## src/rtl/uart_receiver.sv

```systemverilog
`default_nettype none
// ============================================================================
// Module   : uart_receiver
// Purpose  : Serial-to-parallel UART receiver for 8N1 / 8O1 / 8E1 frames.
//            A 2-FF synchronizer feeds a mid-bit sampling FSM. Each frame
//            ends with a one-cycle data_valid strobe, accompanied by the
//            data word and the parity and framing status.
// Revision : 1.0 - initial release
// ============================================================================
module uart_receiver #(
    parameter int COUNTS_PER_BIT  = 434,
    parameter int DATA_BITS       = 8,
    parameter int CLOCK_CTR_WIDTH = 32
) (
    input  logic                 clk,
    input  logic                 rst,
    input  logic [1:0]           parity_type,
    input  logic                 serial_data_in,
    output logic [DATA_BITS-1:0] parallel_out,
    output logic                 data_valid,
    output logic                 parity_error,
    output logic                 framing_error
);

    localparam int c_IDX_W = (DATA_BITS > 1) ? $clog2(DATA_BITS) : 1;

    localparam logic [CLOCK_CTR_WIDTH-1:0] c_CPB_M1   = CLOCK_CTR_WIDTH'(COUNTS_PER_BIT - 1);
    localparam logic [CLOCK_CTR_WIDTH-1:0] c_HALF_M1  = CLOCK_CTR_WIDTH'(COUNTS_PER_BIT / 2 - 1);
    localparam logic [CLOCK_CTR_WIDTH-1:0] c_CTR_ZERO = '0;
    localparam logic [CLOCK_CTR_WIDTH-1:0] c_CTR_ONE  = CLOCK_CTR_WIDTH'(1);
    localparam logic [c_IDX_W-1:0]         c_IDX_LAST = c_IDX_W'(DATA_BITS - 1);
    localparam logic [c_IDX_W-1:0]         c_IDX_ZERO = '0;
    localparam logic [c_IDX_W-1:0]         c_IDX_ONE  = c_IDX_W'(1);

    localparam logic [2:0] c_ST_IDLE      = 3'd0;
    localparam logic [2:0] c_ST_START     = 3'd1;
    localparam logic [2:0] c_ST_DATA      = 3'd2;
    localparam logic [2:0] c_ST_PARITY    = 3'd3;
    localparam logic [2:0] c_ST_STOP      = 3'd4;
    localparam logic [2:0] c_ST_WAIT_HIGH = 3'd5;

    logic                       r_sync1;
    logic                       r_rx_s;
    logic [2:0]                 r_state;
    logic [2:0]                 w_next_state;
    logic [CLOCK_CTR_WIDTH-1:0] r_bit_ctr;
    logic [c_IDX_W-1:0]         r_bit_idx;
    logic [DATA_BITS-1:0]       r_shift;
    logic [1:0]                 r_mode;
    logic                       r_par_bit;
    logic [DATA_BITS-1:0]       r_parallel;
    logic                       r_valid;
    logic                       r_par_err;
    logic                       r_frm_err;

    logic w_bit_hit;
    logic w_half_hit;
    logic w_parity_en;
    logic w_sample;
    logic w_frame_done;
    logic w_par_err;

    assign w_bit_hit   = (r_bit_ctr == c_CPB_M1);
    assign w_half_hit  = (r_bit_ctr == c_HALF_M1);
    assign w_parity_en = (r_mode == 2'd1) || (r_mode == 2'd2);

    // Bring the asynchronous line into the clock domain; reset to idle-high.
    always_ff @(posedge clk) begin
        if (!rst) begin
            r_sync1 <= 1'b1;
            r_rx_s  <= 1'b1;
        end else begin
            r_sync1 <= serial_data_in;
            r_rx_s  <= r_sync1;
        end
    end

    // FSM state register.
    always_ff @(posedge clk) begin
        if (!rst) begin
            r_state <= c_ST_IDLE;
        end else begin
            r_state <= w_next_state;
        end
    end

    // Next-state logic plus the sample and frame-done qualifiers.
    always_comb begin
        w_next_state = r_state;
        w_sample     = 1'b0;
        w_frame_done = 1'b0;
        case (r_state)
            c_ST_IDLE: begin
                if (!r_rx_s) w_next_state = c_ST_START;
            end
            c_ST_START: begin
                if (w_half_hit) begin
                    w_sample     = 1'b1;
                    w_next_state = r_rx_s ? c_ST_IDLE : c_ST_DATA;
                end
            end
            c_ST_DATA: begin
                if (w_bit_hit) begin
                    w_sample = 1'b1;
                    if (r_bit_idx == c_IDX_LAST) begin
                        w_next_state = w_parity_en ? c_ST_PARITY : c_ST_STOP;
                    end
                end
            end
            c_ST_PARITY: begin
                if (w_bit_hit) begin
                    w_sample     = 1'b1;
                    w_next_state = c_ST_STOP;
                end
            end
            c_ST_STOP: begin
                if (w_bit_hit) begin
                    w_sample     = 1'b1;
                    w_frame_done = 1'b1;
                    // A low stop bit parks the FSM until the line recovers,
                    // so a held break yields a single strobe.
                    w_next_state = r_rx_s ? c_ST_IDLE : c_ST_WAIT_HIGH;
                end
            end
            c_ST_WAIT_HIGH: begin
                if (r_rx_s) w_next_state = c_ST_IDLE;
            end
            default: w_next_state = c_ST_IDLE;
        endcase
    end

    // Parity verdict for the frame being closed; mode 0 and 3 never flag.
    always_comb begin
        w_par_err = 1'b0;
        if (r_mode == 2'd1) begin
            w_par_err = ~((^r_shift) ^ r_par_bit);
        end else if (r_mode == 2'd2) begin
            w_par_err = (^r_shift) ^ r_par_bit;
        end
    end

    // Bit-period counter, bit index, shift register and parity-mode latch.
    always_ff @(posedge clk) begin
        if (!rst) begin
            r_bit_ctr <= c_CTR_ZERO;
            r_bit_idx <= c_IDX_ZERO;
            r_shift   <= '0;
            r_mode    <= 2'd0;
            r_par_bit <= 1'b0;
        end else begin
            if (r_state == c_ST_IDLE || r_state == c_ST_WAIT_HIGH || w_sample) begin
                r_bit_ctr <= c_CTR_ZERO;
            end else begin
                r_bit_ctr <= r_bit_ctr + c_CTR_ONE;
            end

            if (r_state == c_ST_IDLE) begin
                r_bit_idx <= c_IDX_ZERO;
                // Mode is frozen for the whole frame once the start edge is seen.
                if (!r_rx_s) r_mode <= parity_type;
            end

            if (r_state == c_ST_DATA && w_bit_hit) begin
                r_shift   <= {r_rx_s, r_shift[DATA_BITS-1:1]};
                r_bit_idx <= (r_bit_idx == c_IDX_LAST) ? c_IDX_ZERO : r_bit_idx + c_IDX_ONE;
            end

            if (r_state == c_ST_PARITY && w_bit_hit) begin
                r_par_bit <= r_rx_s;
            end
        end
    end

    // Output registers: all status updates together with the one-cycle strobe.
    always_ff @(posedge clk) begin
        if (!rst) begin
            r_parallel <= '0;
            r_valid    <= 1'b0;
            r_par_err  <= 1'b0;
            r_frm_err  <= 1'b0;
        end else begin
            r_valid <= w_frame_done;
            if (w_frame_done) begin
                r_parallel <= r_shift;
                r_par_err  <= w_par_err;
                r_frm_err  <= ~r_rx_s;
            end
        end
    end

    assign parallel_out  = r_parallel;
    assign data_valid    = r_valid;
    assign parity_error  = r_par_err;
    assign framing_error = r_frm_err;

endmodule
`default_nettype wire

```

## config.mk

```make
export PLATFORM = asap7
export DESIGN_NAME = uart_receiver
export DESIGN_NICKNAME = d
export VERILOG_FILES = /design/src/rtl/uart_receiver.sv
export SDC_FILE = /design/constraint.sdc
export NUM_CORES = 1
export LEC_CHECK = 0
export ABC_AREA = 1
export BUFFER_PORTS_ARGS = -buffer_cell BUFx2_ASAP7_75t_R
export CAP_MARGIN = 5
export CORE_MARGIN = 1
export CORE_UTILIZATION = 55
export CORNER = WC
export DETAILED_ROUTE_END_ITERATION = 12
export GPL_TIMING_DRIVEN = 0
export HOLD_SLACK_MARGIN = 12.0
export PLACE_DENSITY = 0.75
export REMOVE_ABC_BUFFERS = 1
export SYNTH_ARGS = -nofsm -noshare
export SYNTH_HDL_FRONTEND = slang
export SYNTH_SLANG_ARGS = --single-unit
```

## constraint.sdc

```tcl
# times in ps, capacitances in fF
create_clock -name clk -period 520 [get_ports clk]
set_input_delay 26 -clock clk [delete_from_list [all_inputs] [get_ports clk]]
set_output_delay 26 -clock clk [all_outputs]
set_load 1 [all_outputs]
```

==> results of run 1 <==
-- through the flow --
step / area (µm²) / power, mW
finish: 64.8 / 0.229
global route: 64.8 / 0.236
CTS: 64.7 / 0.230
detailed placement: 59.4 / 0.142
global placement: 58.2 / 0.138
floorplan: 55.0 / 0.136
-- per-layer routing --
layer  routed length, µm  vias to the layer above  part of all wire, %
M1                     -                     1515                    -
M2                   341                     1926                   39
M3                   468                       90                   54
M4                    41                       18                  4.7
M5                    17                        0                  2.0
M6                     0                        0                    0
M7                     0                        -                    0
-- registers in the layout (all words and copies together), names as in the netlist --
signal,cells
r_shift,8
r_rx_s,1
r_sync1,1
r_par_bit,1
framing_error,1
r_state,3
data_valid,1
parallel_out,8
r_bit_ctr,32
r_bit_idx,3
r_mode,2
parity_error,1
-- area by class of cell --
class	instances	area (µm²)	share of cell area, %
Timing Repair Buffer	67	5.53	8.53
Clock buffer	13	1.71	2.63
Inverter	56	2.46	3.80
Multi-Input combinational cell	300	34.6	53.4
Sequential cell	62	18.1	27.9
Clock inverter	3	0.219	0.337
Tap cell	74	2.16	3.33
-- logic make-up (layout without fill, tap and decap cells) --
logic type             after synthesis  after routing  synth area share (%)
flip-flops                          62             62                  31.9
XOR/XNOR                            31             31                  8.77
buffers and inverters               70            139                  7.38
AND/OR/NAND/NOR                    207            207                  39.1
AO/OA/AOI/OAI                       62             62                  12.9
-- what timing repair did --
action                     4_1_cts  5_1_grt
setup buffers                   37        0
resized for setup                5        1
setup endpoints to repair       16        1
cloned                           0        0
hold buffers                    11        0
hold endpoints to repair        13        0
pin swaps                        5        0
-- synthesized netlist by cell type, drive strengths merged (8+ instances only) --
cell type and instances:
NOR2 78, DFFHQN 62, INV 56, NAND2 47
XOR2 23, AOI21 21, AND4 19, AND3 16
AND2 14, BUF 14, AO21 12, NAND3 12
OA21 10, AOI211 9, OR3 8, XNOR2 8
-- final timing paths --
check	start	to	slack [ps]	cells past startpoint
setup reg to reg	r_bit_ctr[10]	r_bit_ctr[16]	23	12
hold reg to reg	parallel_out[2]	parallel_out[2]	85	1
hold / removal	parity_type[0]	r_mode[0]	25	4
setup / recovery	r_bit_ctr[10]	r_bit_ctr[16]	23	12
-- power by group through the flow --
stage	logic [mW]	clock network, mW	registers, mW
floorplan	0.0182	0	0.118
global placement	0.0204	0	0.118
detailed placement	0.0241	0	0.118
CTS	0.0246	0.0926	0.113
global route	0.0256	0.0968	0.113
finish	0.0245	0.0911	0.113
-- worst max-delay path, cell delays in order, from the launching register on --
cell and delay, ps:
DFFHQNx1 95, NAND2x1 31, INVx1 24, AND2x2 35
NAND2x1 21, NOR2x1 21, NAND2x1 30, NOR2x1 28
NOR2x1 38, NAND2x2 21, BUFx10 43, BUFx12 55
NOR2x2 18
==> run summary, run 1 <==
Rel. slew slack = 54.2%
Period minus WS final = 497 ps
Critical Path RT = 593 ps
Deepest clock path buffer count = 2
RD Place Congestion = 0.514
DRT iter0 DRCs = 65
Synth unique cells = 32
Total track usage = 7.85%
Worst-margin pin slew = 147 ps
Residual DRC count = 0
Top_reg_cell synth = DFFHQNx1
Max-slew violation count = 0
Area delta synth->final = 14.3%
Fraction of layout cells with a size suffix above 1 = 38.1%
Slack of the critical path = 23.1 ps
Top area cells in the synthesized netlist = DFFHQNx1, NOR2x2, NOR2x1, NAND2x1, XOR2x2
Post-Syn Area = 56.7 µm²
Core area = 101 µm²
GR Layer Usage M3 = 17.4%
CP arrival = 570 ps
Yosys Warn Count = 1
Final setup fails = 0
Row Count = 37
Clk pwr share = 39.8%
Share of power burned in registers = 49.5%
Global-route wire length before repair = 1.53 mm
RSZ-0062 raised after global routing = no
Final hold vios = 0
Gr ovfl total = 0
Number of H-tree levels = 3
Pint = 0.170 mW
DRT Pass-1 Iters = 2
M2 Usage GRT = 16.3%
Vias = 3549
Largest net degree at the start of global routing = 18
Antenna cells = 0
Period utilisation layout = 95.6%
Syn Inst Count = 432
Status = finished clean
Final WL = 868 µm
P_leak = 874 nW
Max_cap viols = 0
CP Class = reg2reg
Utilization after layout = 64.2%
Post-synth ARST share = 0%
DIE AREA = 148 µm²
M4 GRT Util = 1.83%
Initial Util = 56.2%
Io pins = 16
Clock Sinks = 62
Sw Share = 25.4%
Vert. Die Dim = 12.2 µm
Hold Path Class = in2reg
Hold Slack = 25.3 ps
Most frequent cells in the layout = BUFx2, DFFHQNx1, INVx1, NOR2x1, NAND2x1
Die width = 12.2 µm
Root Buffer = BUFx2
Top cell type's share of synthesized area = 31.9%
Placed cells = 512
CTS tree = built
Number of global-route vias before repair = 3555
Final Non-Filler Cells = 575
Power share of the combinational group = 10.7%
Worst slack, placed = -74.3 ps
Peak VDD IR = 1.68 mV
Max FO, Critical Path = 15
Worst setup SP type = flop
WL/cell = 1.51 µm
Clk_skew = 10.4 ps
GR peak layer = M3
Worst-path clk slew = 50 ps
Synth area leader = DFFHQNx1
Sequential fraction of the synthesis area = 31.9%
Most common cell after layout, fill and taps aside = BUFx2
FILL cells = 539
Switch Pwr = 0.0580 mW
PwrDens = 3530 nW/µm²
Post-route ant nets = 0
Avg Cell Area, Syn = 0.131 µm²
Crit. End Element = flop
Post-DP HPWL = 612 µm
Clock Latency Late Sink = 98 ps
Final net count = 501
IO buf count = 15
Setup_tns = 0 ps
FMAX = 2.01 GHz
Register bit total from synthesis = 62
CTS Buf Count = 9
Number of vias per cell = 6.17
Note: power is estimated with default switching activity, not from simulation.
==> run 2: changes to the inputs <==
--- a/config.mk
+++ b/config.mk
@@ -14,8 +14,9 @@
 export DETAILED_ROUTE_END_ITERATION = 12
 export GPL_TIMING_DRIVEN = 0
 export HOLD_SLACK_MARGIN = 12.0
-export PLACE_DENSITY = 0.75
+export PLACE_DENSITY = 0.71
 export REMOVE_ABC_BUFFERS = 1
+export SLEW_MARGIN = 25
 export SYNTH_ARGS = -nofsm -noshare
 export SYNTH_HDL_FRONTEND = slang
 export SYNTH_SLANG_ARGS = --single-unit
==> run 2 against run 1 <==
Net effect:
- global-route usage up 0.12 points
- largest cell class unchanged
- register-to-register slack lost 10 ps
- design area is 2.5% higher
- non-clock buffer count rose by 15
- clock skew up 0.13 ps
- wire length is 5.0% higher
- highest routed layer unchanged
==> run summary, run 2 (synthesized netlist as in run 1, its figures left out) <==
Worst-path clk slew = 57 ps (+7 ps)
CP Class = reg2reg
Max FO, Critical Path = 7 (-8)
WL M3 = 513 µm (+9.6%)
Rel. slew slack = 55.4% (+1.2 points)
Vert. Die Dim = 12.2 µm (unchanged)
Utilization after layout = 65.9% (+1.6 points)
Area delta synth->final = 17.2%
Initial Util = 56.2% (unchanged)
Core area = 101 µm² (unchanged)
DRT iter0 DRCs = 104 (+60%)
Worst-margin pin slew = 143 ps (-3.76 ps)
Post-route ant nets = 0 (unchanged)
Clock Sinks = 62 (unchanged)
Final WL = 911 µm (+5.0%)
Global-route wire length before repair = 1.56 mm (+1.9%)
Vias = 3604 (+1.5%)
Total track usage = 7.97% (+0.12 points)
WL M2 = 345 µm (+1.2%)
Placed cells = 514 (+0.39%)
Root Buffer = BUFx2
CP arrival = 580 ps (+10 ps)
Hold Path Class = in2reg
IO buf count = 15 (unchanged)
Largest net degree at the start of global routing = 14 (-4)
Final setup fails = 0 (unchanged)
Max-slew violation count = 0 (unchanged)
Period minus WS final = 507 ps (+10.1 ps)
Status = finished clean
DRT Pass-1 Iters = 2 (unchanged)
Max layer used = M5
Most frequent cells in the layout = BUFx2, DFFHQNx1, INVx1, NOR2x1, NAND2x1
Number of vias per cell = 6.11 (-1.0%)
RD Place Congestion = 0.498 (-3.1%)
Die width = 12.2 µm (unchanged)
Number of H-tree levels = 3 (unchanged)
Gr ovfl total = 0 (unchanged)
Deepest clock path buffer count = 2 (unchanged)
P_leak = 911 nW (+4.2%)
Clock Latency Late Sink = 98 ps (about the same)
Worst setup SP type = flop
Antenna cells = 0 (unchanged)
Row Count = 37 (unchanged)
Most flops, register = r_bit_ctr
Final hold vios = 0 (unchanged)
Period utilisation layout = 97.5% (+1.9 points)
DIE AREA = 148 µm² (unchanged)
Final net count = 516 (+3.0%)
Power, Total = 0.247 mW (+7.8%)
FMAX = 1.97 GHz (-2.0%)
Post-DP HPWL = 619 µm (+1.1%)
CTS Buf Count = 9 (unchanged)
WL/cell = 1.54 µm (+2.3%)
Fraction of layout cells with a size suffix above 1 = 39.7% (+1.6 points)
Critical Path RT = 593 ps (about the same)
Clk_skew = 10.5 ps (+0.128 ps)
CTS tree = built
WL M4 = 33 µm (-20%)
Number of global-route vias before repair = 3638 (+2.3%)
Residual DRC count = 0 (unchanged)
Crit. End Element = flop
PwrDens = 3710 nW/µm² (+5.2%)
Max_cap viols = 0 (unchanged)
Io pins = 16 (unchanged)
Final Non-Filler Cells = 590 (+2.6%)
Largest register FFs = 32 (unchanged)
Peak VDD IR = 1.70 mV (+1.5%)
Most common cell after layout, fill and taps aside = BUFx2
[run 2: what timing repair did]
| action | 4_1_cts | 5_1_grt |
|---|---|---|
| hold buffers | 11 | 2 |
| cloned | 0 | 0 |
| endpoints found under the hold margin | 14 | 2 |
| gates resized for setup | 4 | 2 |
| setup buffers | 39 | 9 |
| endpoints found under the setup margin | 25 | 13 |
| pin swaps | 4 | 5 |
[run 2: metal layers]
metal  vias up  track usage (%)
M1        1545                -
M2        1961             15.7
M3          75             18.3
M4          23             1.96
M5           0             2.36
M6           0                0
M7           -                0
[run 2: final cells by class]
cell class	count	area, µm²
Sequential cell	62	18.1
Multi-Input combinational cell	300	34.6
Timing Repair Buffer	82	6.81
Inverter	56	2.48
Clock inverter	2	0.146
Fill cell	542	34.4
Tap cell	74	2.16
Clock buffer	14	2.16
[run 2: metrics by stage]
stage | area (µm²) | hold WS (ps) | setup slack [ps] | TNS [ps]
6_report | 66.5 | 33.8 | 13.0 | 0
5_1_grt | 66.5 | 24.8 | -6.46 | -15.2
4_1_cts | 65.7 | 17.4 | 0.0235 | 0
3_5_place_dp | 59.5 | 54.8 | -55.7 | -762
3_3_place_gp | 58.2 | 52.0 | -193 | -5283
2_1_floorplan | 55.0 | 17.8 | -100 | -2533
[run 2: path summary, 6_finish.rpt]
path | from | endpoint | slack (ps) | depth (start not counted)
setup / recovery | r_bit_ctr[10] | r_bit_ctr[28] | 13 | 13
hold / removal | serial_data_in | r_sync1 | 34 | 5
setup reg to reg | r_bit_ctr[10] | r_bit_ctr[28] | 13 | 13
hold reg to reg | parallel_out[2] | parallel_out[2] | 85 | 1
[run 2: critical path, cell delays in order, from the launching register on]
cell and delay (ps):
DFFHQNx1 94, NAND2x1 37, INVx2 20, AND2x2 33, NAND2x1 20, NOR2x1 20
NAND2x1 35, NOR2x1 30, NOR2x1 39, NAND2x2 21, BUFx6f 32, BUFx12f 31
BUFx10 43, NOR2x1 19
[run 2: where the power goes]
| group | switching (mW) | internal [mW] | total, mW |
|---|---|---|---|
| sequential | 0.00122 | 0.112 | 0.113 |
| combinational | 0.0156 | 0.0102 | 0.0265 |
| clock | 0.0428 | 0.0641 | 0.107 |
==> run 3: changes to the inputs <==
--- a/config.mk
+++ b/config.mk
@@ -14,7 +14,7 @@
 export DETAILED_ROUTE_END_ITERATION = 12
 export GPL_TIMING_DRIVEN = 0
 export HOLD_SLACK_MARGIN = 12.0
-export PLACE_DENSITY = 0.71
+export PLACE_DENSITY = 0.74
 export REMOVE_ABC_BUFFERS = 1
 export SLEW_MARGIN = 25
 export SYNTH_ARGS = -nofsm -noshare
==> run 3 against run 2 <==
Net effect:
- first-iteration DRC count rose by 4.8%
- sequential cell count did not move
- cell count fell by 2.0%
- critical path depth fell by 1
- worst hold slack got worse by 10 ps
- sequential power barely moved
- via count fell by 1.7%
- die area did not move
- count of clock-buffer cells in the layout fell by 3
- clock skew fell by 0.65 ps
- global-route usage fell by 0.39 points
- register-to-register slack improved by 4 ps
- largest cell class unchanged
==> run summary, run 3 (synthesized netlist as in run 1, its figures left out) <==
Status = finished clean
Delay of the slowest critical-path stage = 100 ps (+5 ps)
Core area = 101 µm² (unchanged)
Largest net degree at the start of global routing = 14 (unchanged)
IO buf count = 15 (unchanged)
Rel. slew slack = 46.9% (-8.4 points)
Slowest CP cell = DFFHQNx1
Hold Slack = 23.5 ps (-10.3 ps)
Clock Sinks = 62 (unchanged)
RD Place Congestion = 0.514 (+3.1%)
Row Count = 37 (unchanged)
CP Class = reg2reg
Clk pwr share = 40.1% (-3.3 points)
Max-slew violation count = 0 (unchanged)
Max_cap viols = 0 (unchanged)
DRT Pass-1 Iters = 4 (+2)
Fraction of layout cells with a size suffix above 1 = 37.9% (-1.8 points)
FMAX = 1.99 GHz (+0.81%)
Antenna cells = 0 (unchanged)
Vert. Die Dim = 12.2 µm (unchanged)
Number of H-tree levels = 3 (unchanged)
Global-route wire length before repair = 1.49 mm (-4.7%)
Io pins = 16 (unchanged)
CTS Buf Count = 9 (unchanged)
Max FO, Critical Path = 13 (+6)
Worst setup SP type = flop
Worst-path clk slew = 56 ps (about the same)
Crit. End Element = flop
Gr ovfl total = 0 (unchanged)
Die width = 12.2 µm (unchanged)
Final net count = 504 (-2.3%)
Critical Path RT = 596 ps (+3 ps)
Worst slack, placed = -35.4 ps (+20.3 ps)
Period utilisation layout = 96.7% (-0.78 points)
Most flops, register = r_bit_ctr
Post-route ant nets = 0 (unchanged)
DRT iter0 DRCs = 109 (+4.8%)
CTS tree = built
Largest register FFs = 32 (unchanged)
Final setup fails = 0 (unchanged)
Initial Util = 56.2% (unchanged)
Sw Share = 26.6% (+2.4 points)
RSZ-0062 raised after global routing = no
Area delta synth->final = 14.9%
Number of global-route vias before repair = 3455 (-5.0%)
DIE AREA = 148 µm² (unchanged)
Residual DRC count = 0 (unchanged)
Worst path cell trace = NAND2x1 > NOR2x1 > AND2x2 > NAND2x2 > NOR2x2 > AND2x4 > NOR2x2 > NAND2x2 > BUFx6f > BUFx6f > BUFx6f > NOR2x2
Clock Latency Late Sink = 99 ps (about the same)
Clk_skew = 9.89 ps (-0.652 ps)
Power share of the combinational group = 11.1% (+0.3 points)
Total track usage = 7.58% (-0.39 points)
Peak VDD IR = 1.88 mV (+10%)
Slack of the critical path = 17.1 ps (+4.05 ps)
R2r setup slk = 17 ps (+4 ps)
Pint = 0.169 mW (-9.0%)
Worst-margin pin slew = 170 ps (+26.9 ps)
Share of power burned in registers = 48.8% (+2.9 points)
Final WL = 852 µm (-6.5%)
WL/cell = 1.47 µm (-4.5%)
Most common cell after layout, fill and taps aside = BUFx2
PwrDens = 3560 nW/µm² (-4.1%)
Period minus WS final = 503 ps (-4.05 ps)
Hold Path Class = in2reg
Switch Pwr = 0.0617 mW (+3.5%)
Root Buffer = BUFx2
Number of vias per cell = 6.13 (+0.29%)
Deepest clock path buffer count = 2 (unchanged)
P_leak = 882 nW (-3.2%)
CP arrival = 579 ps (about the same)
Final hold vios = 0 (unchanged)
Post-DP HPWL = 611 µm (-1.2%)
Vias = 3541 (-1.7%)
Most frequent cells in the layout = BUFx2, DFFHQNx1, INVx1, NOR2x1, NAND2x1
## run 3: what timing repair did
item                                   CTS  global route
setup endpoints to repair               15            16
setup buffers                           29             7
resized for setup                        0             3
hold buffers                            11             0
pin swaps                                1             2
endpoints found under the hold margin   10             0
## run 3: power groups by stage
stage / Combinational (mW) / Clock [mW] / Sequential [mW]
floorplan: 0.0182 / 0 / 0.118
global placement: 0.0204 / 0 / 0.118
detailed placement: 0.0245 / 0 / 0.118
CTS: 0.0259 / 0.0939 / 0.113
global route: 0.0271 / 0.0983 / 0.113
finish: 0.0258 / 0.0929 / 0.113
## run 3: worst max-delay path: cells and delay by family (launching register included)
family        cells  cell delay, ps
buf+inv           3             106
simple gates      9             268
flops             1             100
## run 3: cell type report
| class | count | area [µm²] |
|---|---|---|
| Multi-Input combinational cell | 300 | 34.5 |
| Sequential cell | 62 | 18.1 |
| Clock buffer | 11 | 1.53 |
| Clock inverter | 5 | 0.423 |
| Timing Repair Buffer | 70 | 5.92 |
| Fill cell | 505 | 35.8 |
| Tap cell | 74 | 2.16 |
| Inverter | 56 | 2.46 |
## run 3: final timing paths
kind                   startpoint              end  cells after the start
hold reg to reg   parallel_out[3]  parallel_out[3]                      1
hold / removal     parity_type[1]        r_mode[1]                      4
setup reg to reg    r_bit_ctr[18]    r_bit_ctr[14]                     12
setup / recovery    r_bit_ctr[18]    r_bit_ctr[14]                     12
## run 3: routing by layer
metal | routed length, µm | up-vias | track usage (%)
M7 | 0 | - | 0
M3 | 447 | 110 | 16.1
M6 | 0 | 0 | 0
M5 | 16 | 0 | 2.14
M1 | - | 1521 | -
M2 | 342 | 1893 | 16.2
M4 | 46 | 17 | 2.31
## run 3: per-stage QoR
stage	util (%)	TNS, ps	area, µm²	std cells	total power [mW]
2_1_floorplan	-	-2533	55.0	418	0.136
3_3_place_gp	57.7	-5039	58.2	507	0.139
3_5_place_dp	59.0	-217	59.6	515	0.143
4_1_cts	63.9	0	64.5	571	0.233
5_1_grt	64.5	0	65.1	578	0.239
6_report	64.5	0	65.1	578	0.232
